File: src/rtl/dt_controller.sv
// Top-level sequencer for the distance-transform block: unpacks the source ROM
// into the result RAM, then hands the shared RAM port to the forward and backward engines.
module dt_controller #(
    parameter int unsigned STI_WORDS    = 1024,
    parameter int unsigned PIX_PER_WORD = 16
) (
    input  logic        clk,
    input  logic        rstn,
    input  logic        start,
    output logic        sti_rd,
    output logic [9:0]  sti_addr,
    input  logic [15:0] sti_di,
    output logic        res_rd,
    output logic        res_wr,
    output logic [13:0] res_addr,
    output logic [7:0]  res_do,
    input  logic [7:0]  res_di,
    output logic        fp_start,
    input  logic        fp_rd,
    input  logic        fp_wr,
    input  logic [13:0] fp_addr,
    input  logic [7:0]  fp_do,
    input  logic        fp_done,
    output logic        bp_go,
    input  logic        bp_rd,
    input  logic        bp_wr,
    input  logic [13:0] bp_addr,
    input  logic [7:0]  bp_do,
    input  logic        bp_done,
    output logic        busy,
    output logic        done
);

    localparam int unsigned W_W = 10;
    localparam int unsigned K_W = 4;
    localparam int unsigned D_W = 8;
    localparam int unsigned S_W = 16;

    typedef enum logic [2:0] {
        IDLE   = 3'd0,
        LD_REQ = 3'd1,
        LD_CAP = 3'd2,
        LD_WR  = 3'd3,
        FP_RUN = 3'd4,
        BP_RUN = 3'd5,
        DONE   = 3'd6
    } state_e;

    state_e           state_q, state_d;
    logic [W_W-1:0]   w_q, w_d;
    logic [K_W-1:0]   k_q, k_d;
    logic [S_W-1:0]   sbuf_q, sbuf_d;
    logic             fp_seen_q, fp_seen_d;

    // Read data is consumed by the engines, not by the sequencer.
    logic unused_res_di;
    assign unused_res_di = ^res_di;

    always_ff @(posedge clk or negedge rstn) begin
        if (!rstn) begin
            state_q   <= IDLE;
            w_q       <= '0;
            k_q       <= '0;
            sbuf_q    <= '0;
            fp_seen_q <= 1'b0;
        end else begin
            state_q   <= state_d;
            w_q       <= w_d;
            k_q       <= k_d;
            sbuf_q    <= sbuf_d;
            fp_seen_q <= fp_seen_d;
        end
    end

    // Next state plus output decode; the RAM mux follows the state register only.
    always_comb begin
        state_d   = state_q;
        w_d       = w_q;
        k_d       = k_q;
        sbuf_d    = sbuf_q;
        fp_seen_d = (state_q == FP_RUN);
        sti_rd    = 1'b0;
        sti_addr  = '0;
        res_rd    = 1'b0;
        res_wr    = 1'b0;
        res_addr  = '0;
        res_do    = '0;
        fp_start  = 1'b0;
        bp_go     = 1'b0;
        busy      = 1'b1;
        done      = 1'b0;

        unique case (state_q)
            IDLE: begin
                busy = 1'b0;
                w_d  = '0;
                k_d  = '0;
                if (start) begin
                    state_d = LD_REQ;
                end
            end
            LD_REQ: begin
                sti_rd   = 1'b1;
                sti_addr = w_q;
                state_d  = LD_CAP;
            end
            LD_CAP: begin
                sbuf_d  = sti_di;
                k_d     = '0;
                state_d = LD_WR;
            end
            LD_WR: begin
                // Buffer shifts left so the current pixel is always the MSB.
                res_wr   = 1'b1;
                res_addr = {w_q, k_q};
                res_do   = D_W'(sbuf_q[S_W-1]);
                sbuf_d   = sbuf_q << 1;
                k_d      = k_q + K_W'(1);
                if (k_q == K_W'(PIX_PER_WORD - 1)) begin
                    if (w_q == W_W'(STI_WORDS - 1)) begin
                        state_d = FP_RUN;
                    end else begin
                        w_d     = w_q + W_W'(1);
                        state_d = LD_REQ;
                    end
                end
            end
            FP_RUN: begin
                fp_start = !fp_seen_q;
                res_rd   = fp_rd;
                res_wr   = fp_wr;
                res_addr = fp_addr;
                res_do   = fp_do;
                if (fp_done) begin
                    state_d = BP_RUN;
                end
            end
            BP_RUN: begin
                bp_go    = 1'b1;
                res_rd   = bp_rd;
                res_wr   = bp_wr;
                res_addr = bp_addr;
                res_do   = bp_do;
                if (bp_done) begin
                    state_d = DONE;
                end
            end
            DONE: begin
                busy  = 1'b0;
                done  = 1'b1;
                bp_go = 1'b1;
            end
            default: begin
                busy    = 1'b0;
                state_d = IDLE;
            end
        endcase
    end

endmodule

File: config.mk
export PLATFORM = asap7
export DESIGN_NAME = dt_controller
export DESIGN_NICKNAME = d
export VERILOG_FILES = /design/src/rtl/dt_controller.sv
export SDC_FILE = /design/constraint.sdc
export NUM_CORES = 1
export LEC_CHECK = 0
export BUFFER_PORTS_ARGS = -buffer_cell BUFx2_ASAP7_75t_R
export CORE_ASPECT_RATIO = 2
export CORE_MARGIN = 0.75
export CORE_UTILIZATION = 35
export CORNER = WC
export CTS_CLUSTER_SIZE = 10
export DETAILED_ROUTE_END_ITERATION = 8
export PLACE_DENSITY = 0.59
export SLEW_MARGIN = 20
export SYNTH_ARGS = -nofsm -noshare
export SYNTH_HDL_FRONTEND = slang
export SYNTH_SLANG_ARGS = --single-unit
File: constraint.sdc
# times in ps, capacitances in fF
create_clock -name clk -period 1300 [get_ports clk]
set_input_delay 130 -clock clk [delete_from_list [all_inputs] [get_ports clk]]
set_output_delay 130 -clock clk [all_outputs]
set_load 2 [all_outputs]
==> results.yml, run 1 <==
routing:
  wire_per_inst_um: 1.628
  vias: 3113
  drt_iter0_drc: 53
  drt-total-wl_um: 845
  detail-route-antenna-nets: 0
  drc: 0
  firstDrtPassIters: 4
  viasPerCell: 5.998
critical_path:
  path_cells: "INVx1 > OR3x1 > NOR2x1 > BUFx2"
  critPathKind: "flop to output pin"
  crit_slowest_cell: "DFFASRHQNx1"
  slowest_delay_ps: 158
  cp.required_ps: 1170
  worstPathArrival_ps: 595
  crit_path_max_fanout: 21
  cp-start-kind: "flop"
  endpoint_kind: "output pin"
clocking:
  cts_hold_repair.buffers: 0
  numCtsBuffers: 5
  cts_buffer_depth: 2
  cts_setup_buffers: 0
  root_buffer: "BUFx4"
  clock_latency_ps: 78
  cts.repair.resized: 0
  h-tree-depth: 2
  path_clk_slew_ps: 31
  cts_tree: "done"
  cts_sinks: 34
cells_and_area:
  insertedDiodeCount: 0
  final_cell_count_no_fill: 519
  final_nets: 488
  area_growth_pct: 28.18
  final_cell_mix: "BUFx2, DFFASRHQNx1, TIEHIx1"
  drive_above_1_share_pct: 42.34
  layout_commonest_cell: "BUFx2"
  final_util_pct: 45.36
global_routing:
  grt_pass1_wl_um: 1366
  grt_usage_pct: 7.314
  grtUsagem4_pct: 3.108
  m2_usage_pct: 15.89
  grt-ovfl-total: 0
  gr-usage-m3_pct: 14.83
  first_global_vias: 3059
  busiest_layer: "M2"
  grt_max_degree: 59
sta:
  min_period_ps: 725.0
  setup_tns_ps: 0
  fin_skew_ps: 4.493
  slew_headroom_pct: 28.97
  maxSlewViolCount: 0
  tightest_slew_ps: 227.3
  setup_viol: 0
  max_freq_mhz: 1379
  period_share_pct: 55.77
  rsz0062_at_grt: "false"
  hold_violations: 0
logic_synthesis:
  synthTopCellsByArea: "DFFASRHQNx1, BUFx2, AO21x1"
  ys_ff_latch: 34
  seq_area_frac_synth_pct: 34.26
  postSynthCellCount: 301
  synthArstFlopShare_pct: 100.0
  syn-cell-area_um2: 37.62
  synth_top_cell_area_share_pct: 34.26
  syn_area_per_cell_um2: 0.1250
  synth-main-ff-cell: "DFFASRHQNx1"
  synth_area_leader_cell: "DFFASRHQNx1"
  synthDistinctLibCells: 27
  ys.warnings.count: 1
power:
  internal_power_mw: 0.08301
  p_clk_share_pct: 12.5
  leakage_nw: 504.0
  p_comb_share_pct: 60.1
  report.power.total_mw: 0.1462
  switching_share_pct: 42.89
  ir_drop_v: 0.0006731
  pwr-share-seq_pct: 27.5
  power-per-cell-area_nw_per_um2: 3033
  switchingPower_mw: 0.06271
place:
  gp_congestion: 0.5362
  port_buffers: 107
  dp_cells: 512
  place_hpwl_um: 616.7
outcome:
  outcome: "complete, no violations"
worst_hold_path:
  hp-class: "flop to flop"
floorplanning:
  io_pins: 116
  rows: 54
  coreArea_um2: 106.3
  dieArea_um2: 142.7
  die_h_um: 16.16
  fp.dieW_um: 8.830
  initial_utilization_pct: 35.39
job:
  drv_cap: 0
[routing by layer]
layer,vias to the layer above,routed length [µm]
M7,-,0
M6,0,0
M5,0,20
M4,29,93
M3,190,401
M2,1661,329
M1,1233,-
[layout make-up]
cell class	instances	area (µm²)
clock buffer	7	0.9185
tap	108	3.149
fill	628	58.07
inverter	23	1.021
timing repair buffer	112	8.296
sequential	34	12.89
multi-input combinational	201	20.46
tie	34	1.487
[cell families (layout without fill, tap and decap cells)]
logic type,Yosys count,count (layout),synth area share (%)
buf+inv,65,142,11.24
simple gates,91,91,21.71
other cells,1,34,0.1163
compound gates,110,110,32.67
flops,34,34,34.26
[sequential cells by signal, summed over array words and instances, names as in the netlist]
name and cells:
state_q 3, k_q 4, w_q 10, sbuf_q 16, fp_seen_q 1
[synth_stat cells, types with 2 or more instances]
master	count
OR2x2	6
OA21x2	4
AO32x1	19
INVx1	22
NAND2x1	21
AO22x1	8
OAI21x1	8
BUFx2	40
DFFASRHQNx1	34
AO21x1	30
OA211x2	17
AND2x2	24
AND3x1	5
NOR2x1	17
AOI21x1	19
OR4x1	8
OR3x1	8
BUFx6f	2
[final timing paths]
path	cells after the start	start	slack, ps	end
min in group asynchronous	1	rstn	92	fp_seen_q
max in group asynchronous	1	rstn	1158	w_q[3]
min reg2reg	1	sbuf_q[3]	81	sbuf_q[3]
max	4	state_q[2]	575	sti_addr[0]
max reg2reg	5	state_q[2]	750	w_q[7]
min	1	sbuf_q[3]	81	sbuf_q[3]
[per-stage QoR]
stage                     setup WS, ps  hold WS, ps  area, µm²
after floorplan                  810.6        78.82      39.06
after global placement           666.7        81.29      47.06
after detailed placement         662.3        81.88      47.30
after CTS                        570.3        81.71      48.22
after global routing             543.8        84.43      48.22
final                            575.0        80.85      48.22
[power groups by stage]
stage          Sequential (mW)  Clock [mW]  Combinational [mW]
3_5_place_dp            0.0408           0              0.0885
5_1_grt                 0.0408      0.0194              0.0931
4_1_cts                 0.0402      0.0187              0.0887
2_1_floorplan           0.0394           0              0.0804
6_report                0.0401      0.0182              0.0879
3_3_place_gp            0.0408           0              0.0867
[critical path, delay by kind of cell, from the launching register on]
kind / cells / cell delay, ps
simple gates: 2 / 167
buf+inv: 2 / 186
flops: 1 / 158
(Power assumes the default switching activity.)
==> run 2, diff against run 1 <==
--- a/config.mk
+++ b/config.mk
@@ -5,6 +5,7 @@
 export SDC_FILE = /design/constraint.sdc
 export NUM_CORES = 1
 export LEC_CHECK = 0
+export ABC_AREA = 1
 export BUFFER_PORTS_ARGS = -buffer_cell BUFx2_ASAP7_75t_R
 export CORE_ASPECT_RATIO = 2
 export CORE_MARGIN = 0.75
==> constraint.sdc (replaced) <==
# times in ps, capacitances in fF
create_clock -name clk -period 680 [get_ports clk]
set_input_delay 68 -clock clk [delete_from_list [all_inputs] [get_ports clk]]
set_output_delay 68 -clock clk [all_outputs]
set_load 2 [all_outputs]
==> run 2 against run 1 <==
Compared with the run above:
- clock skew rose by 0.41 ps
- worst setup slack got worse by 530 ps
- non-clock buffer count did not move
- via count rose by 0.87%
- total power rose by 66%
- area after synthesis rose by 4.3%
- cell count rose by 1.5%
- die area rose by 3.7%
- largest cell class unchanged
- highest routed layer unchanged
==> results.yml, run 2 <==
logic_synthesis:
  postSynthCellCount: 292
  ys_ff_latch: 34
  synthArstFlopShare_pct: 100.0
  seq_area_frac_synth_pct: 32.85
  synthDistinctLibCells: 32
  synth-main-ff-cell: "DFFASRHQNx1"
  synth.most_common_cell: "INVx1"
  ys.warnings.count: 1
  syn_area_per_cell_um2: 0.1344
  syn-cell-area_um2: 39.24
  synthTopCellsByArea: "DFFASRHQNx1, AO221x1, OAI21x1"
  yosys-top-cells-count: "INVx1, DFFASRHQNx1, AO221x1"
  synth_top_cell_area_share_pct: 32.85
  synth_area_leader_cell: "DFFASRHQNx1"
sta:
  tightest_slew_ps: 234.2
  fin_skew_ps: 4.900
  setup_viol: 0
  period_share_pct: 92.75
  setup_ws_ps: 49.32
  maxSlewViolCount: 0
  setup_tns_ps: 0
  min_period_ps: 630.7
  hold_violations: 0
  holdWs_ps: 4.710
  max_freq_mhz: 1586
  rsz0062_at_grt: "false"
  slew_headroom_pct: 26.80
routing:
  firstDrtPassIters: 3
  viasPerCell: 5.958
  wire_per_inst_um: 1.725
  drt_iter0_drc: 47
  drc: 0
  vias: 3140
  detail-route-antenna-nets: 0
  drt-total-wl_um: 909
cells_and_area:
  fill_cells: 650
  top_register: "sbuf_q"
  final_cell_mix: "BUFx2, INVx1, DFFASRHQNx1, TIEHIx1, AO221x1"
  layout_commonest_cell: "BUFx2"
  area_growth_pct: 28.09
  final_cell_count_no_fill: 527
  insertedDiodeCount: 0
  fin_area_um2: 50.26
  top_regs: "sbuf_q x16, w_q x10, k_q x4"
  area.sequential_um2: 12.89
  largest_reg_flops: 16
  final_util_pct: 45.42
  final_nets: 493
  multiInputGateArea_um2: 21.83
  drive_above_1_share_pct: 39.57
critical_path:
  worstPathArrival_ps: 563
  crit_family: "flip-flops"
  crit_start: "state_q[1]"
  endpoint_kind: "output pin"
  crit_slowest_cell: "DFFASRHQNx1"
  cp.buffers_inverters: 2
  path_cells: "NAND2x2 > NOR2x1 > BUFx2 > AO32x1 > BUFx2"
  r2r-end: "w_q[4]"
  crit_path_max_fanout: 19
  r2r.worst_path.cells: 8
  cp-start-kind: "flop"
  timing.rr.start: "state_q[2]"
  path_common_cell: "BUFx2"
  cp.required_ps: 612
  critPathKind: "flop to output pin"
  regToRegSetupSlack_ps: 157
  slowest_delay_ps: 156
power:
  report.power.total_mw: 0.2425
  leakage_nw: 514.5
  ir_drop_v: 0.001161
  power-per-cell-area_nw_per_um2: 4825
clocking:
  clock_latency_ps: 81
  root_buffer: "BUFx4"
  cts_buffer_depth: 2
  cts_tree: "done"
  cts_sinks: 34
  numCtsBuffers: 5
  path_clk_slew_ps: 35
  h-tree-depth: 2
floorplanning:
  coreArea_um2: 110.7
  rows: 55
  dieArea_um2: 148.0
  fp.dieW_um: 8.986
  io_pins: 116
  die_h_um: 16.47
  initial_utilization_pct: 35.45
place:
  port_buffers: 107
  place_hpwl_um: 725.5
  placed_cell_area_um2: 49.43
  gp_congestion: 0.5669
  dp_cells: 518
  post-place-ws_ps: 134.5
global_routing:
  grt-ovfl-total: 0
  grt_usage_pct: 7.707
  first_global_vias: 3271
  grt_pass1_wl_um: 1454
  grt_max_degree: 27
job:
  drv_cap: 0
worst_hold_path:
  hp-class: "input port to asynchronous set/reset pin"
outcome:
  outcome: "complete, no violations"
==> run 2: worst max-delay path by stage <==
stage / endpoint / slack (ps) / cells past startpoint
floorplan: res_do[0] / 263 / 5
global placement: res_do[1] / 138 / 5
detailed placement: res_do[1] / 134 / 5
CTS: res_do[1] / 40 / 5
global route: res_do[7] / 22 / 5
finish: res_do[1] / 49 / 5
==> run 2: routing by layer <==
metal  up-vias  track usage, %  wire, µm
M3         184           17.73       493
M1        1213               -         -
M5           0           2.691        42
M2        1695           13.41       284
M4          48           3.259        89
M6           0               0         0
M7           -               0         0
==> run 2: report_power, final <==
part	switching (mW)	total, mW	internal (mW)
Clock	0.0176	0.0297	0.0121
Combinational	0.0827	0.134	0.0512
Sequential	0.0149	0.0784	0.0634
==> run 2: layout make-up <==
class                           count  area share (%)
Timing Repair Buffer              112           16.25
Multi-Input combinational cell    188           43.43
Inverter                           41           3.829
Tap cell                          110           6.382
Clock inverter                      3          0.4932
Tie cell                           34           2.959
Sequential cell                    34           25.65
Clock buffer                        5           1.015
==> run 2: repair_timing <==
action / in CTS / in global routing
gates resized for setup: 0 / 0
hold endpoints to repair: 8 / 0
endpoints found under the setup margin: 0 / 0
setup buffers: 0 / 0
hold buffers: 1 / 0
==> run 2: worst reg2reg max path, stage delays in order (launching register included) <==
cell         delay, ps
DFFASRHQNx1        138
INVx5               56
NOR2x2              60
INVx4               52
NOR2x2              34
NAND3x2             72
INVx2               54
OAI21x1             36
NAND2x2             16
==> run 2: cell families (layout without fill, tap and decap cells) <==
kind of cell / Yosys count / in the layout / share of synthesized area [%]
other cells: 1 / 34 / 0.1115
simple gates: 106 / 106 / 28.24
flops: 34 / 34 / 32.85
compound gates: 82 / 82 / 27.39
buf+inv: 69 / 161 / 11.41
==> run 3, diff against run 2 <==
--- a/config.mk
+++ b/config.mk
@@ -6,14 +6,18 @@
 export NUM_CORES = 1
 export LEC_CHECK = 0
 export ABC_AREA = 1
+export ABC_CLOCK_PERIOD_IN_PS = 680
 export BUFFER_PORTS_ARGS = -buffer_cell BUFx2_ASAP7_75t_R
+export CELL_PAD_IN_SITES_DETAIL_PLACEMENT = 0
+export CELL_PAD_IN_SITES_GLOBAL_PLACEMENT = 1
 export CORE_ASPECT_RATIO = 2
 export CORE_MARGIN = 0.75
 export CORE_UTILIZATION = 35
 export CORNER = WC
 export CTS_CLUSTER_SIZE = 10
 export DETAILED_ROUTE_END_ITERATION = 8
-export PLACE_DENSITY = 0.59
+export PLACE_DENSITY = 0.73
+export REMOVE_ABC_BUFFERS = 1
 export SLEW_MARGIN = 20
 export SYNTH_ARGS = -nofsm -noshare
 export SYNTH_HDL_FRONTEND = slang
==> run 3 against run 2 <==
Compared with the run above:
- sequential power down 2%
- cell area up 1.1%
- cell count increased by 0.76%
- register-to-register slack worse by 4 ps
- largest cell class unchanged
- worst setup slack got worse by 12 ps
- die area unchanged
- critical path depth up 1
==> results.yml, run 3 (synthesis gave the netlist of run 2 again) <==
outcome:
  outcome: "complete, no violations"
sta:
  rsz0062_at_grt: "false"
  tightest_slew_ps: 209.0
  setup_viol: 0
  min_period_ps: 643.0
  setup_tns_ps: 0
  maxSlewViolCount: 0
  fin_skew_ps: 4.966
  period_share_pct: 94.56
  hold_violations: 0
  slew_headroom_pct: 34.68
  max_freq_mhz: 1555
power:
  internal_power_mw: 0.1295
  p_clk_share_pct: 12.2
  power-per-cell-area_nw_per_um2: 4882
  report.power.total_mw: 0.2480
  ir_drop_v: 0.001166
  pwr-share-seq_pct: 30.9
  p_comb_share_pct: 56.9
  switching_share_pct: 47.59
  leakage_nw: 525.8
  switchingPower_mw: 0.1180
floorplanning:
  io_pins: 116
  fp.dieW_um: 8.986
  rows: 55
  coreArea_um2: 110.7
  initial_utilization_pct: 35.45
  die_h_um: 16.47
  dieArea_um2: 148.0
clocking:
  numCtsBuffers: 5
  path_clk_slew_ps: 36
  clock_latency_ps: 82
  cts_sinks: 34
  cts.repair.resized: 0
  cts_tree: "done"
  root_buffer: "BUFx4"
  h-tree-depth: 2
  cts_setup_buffers: 0
  cts_buffer_depth: 2
critical_path:
  worstPathArrival_ps: 575
  critPathKind: "flop to output pin"
  cp_num_cells: 6
  slowest_delay_ps: 138
  timing.rr.start: "state_q[2]"
  cp.required_ps: 612
  r2r.worst_path.cells: 8
  endpoint_kind: "output pin"
  crit_slowest_cell: "DFFASRHQNx1"
  crit_family: "buffers and inverters"
  crit_start: "state_q[2]"
  crit_path_max_fanout: 19
  cp.buffers_inverters: 3
  regToRegSetupSlack_ps: 153
  path_cells: "BUFx2 > NOR2x1 > BUFx2 > AND2x2 > AO221x1 > BUFx2"
  r2r-end: "w_q[5]"
  cp-start-kind: "flop"
  endpoint: "res_addr[3]"
  path_common_cell: "BUFx2"
routing:
  wire_per_inst_um: 1.814
  wl_m4_um: 66
  vias: 3236
  firstDrtPassIters: 3
  drt_iter0_drc: 81
  detail-route-antenna-nets: 0
  drt-total-wl_um: 963
  viasPerCell: 6.094
  wirelength_m2_um: 292
  dr_wl_m3_um: 529
  drc: 0
global_routing:
  first_global_vias: 3276
  grt_pass1_wl_um: 1512
  grt_usage_pct: 8.233
  grt_max_degree: 35
  grt-ovfl-total: 0
cells_and_area:
  insertedDiodeCount: 0
  top_register: "sbuf_q"
  drive_above_1_share_pct: 40.14
  final_nets: 497
  final_cell_mix: "BUFx2, INVx1, DFFASRHQNx1, TIEHIx1, AO221x1"
  largest_reg_flops: 16
  layout_commonest_cell: "BUFx2"
  area_growth_pct: 29.51
  top_regs: "sbuf_q x16, w_q x10, k_q x4"
place:
  place_hpwl_um: 737.3
  port_buffers: 107
  gp_congestion: 0.5737
worst_hold_path:
  hp-class: "input port to asynchronous set/reset pin"
job:
  drv_cap: 0
## run 3: cell count changes in the layout (fill, tap and decap cells not counted), sizes merged
cell  previous run  this run
BUF            117       121
## run 3: power groups by stage
stage                     Clock [mW]  Sequential, mW  Combinational (mW)
after floorplan                    0          0.0779               0.107
after global placement             0          0.0775               0.138
after detailed placement           0          0.0777               0.139
after CTS                     0.0310          0.0767               0.139
after global routing          0.0324          0.0777               0.149
final                         0.0303          0.0766               0.141
## run 3: through the flow
step           instances  setup WS [ps]  cell area [µm²]  utilization, %  hold WS, ps
6_report             531          37.00            50.81           45.92        5.470
5_1_grt              531          13.33            50.81           45.92        2.279
4_1_cts              526          32.79            50.18           45.35        9.554
3_5_place_dp         518          129.6            49.43           44.66        86.17
3_3_place_gp         518          136.6            49.43           44.66        84.20
2_1_floorplan        297          135.0            38.13               -        39.75
## run 3: worst min path at each step
stage                    from         end  depth (start not counted)
floorplan                rstn   fp_seen_q                          0
global placement       w_q[9]      w_q[9]                          1
detailed placement     w_q[9]      w_q[9]                          1
CTS                 sti_di[0]   sbuf_q[0]                          2
global route             rstn  sbuf_q[10]                          2
finish                   rstn      w_q[6]                          2
## run 3: cell type report
type	count	area [µm²]
fill	637	59.85
multi-input combinational	188	21.83
sequential	34	12.89
timing repair buffer	116	8.719
tap	110	3.208
inverter	41	1.925
tie	34	1.487
clock buffer	5	0.5103
clock inverter	3	0.2479
## run 3: worst register-to-register path: cells and delay by family (launching register included)
| family | cells | stage delay (ps) |
|---|---|---|
| AND/OR/NAND/NOR | 4 | 182 |
| AO/OA/AOI/OAI | 1 | 36 |
| buffers and inverters | 3 | 164 |
| flip-flops | 1 | 142 |
## run 3: repair_timing
item | 4_1_cts | 5_1_grt
endpoints found under the setup margin | 0 | 0
hold endpoints to repair | 0 | 9
hold buffers | 0 | 1
## run 3: layer usage
metal / vias up / global-route usage (%) / share of wire [%]
M5: 0 / 4.266 / 7.9
M3: 201 / 18.63 / 55
M1: 1221 / - / -
M4: 94 / 2.030 / 6.9
M2: 1720 / 14.77 / 30
M6: 0 / 0 / 0
M7: - / 0 / 0
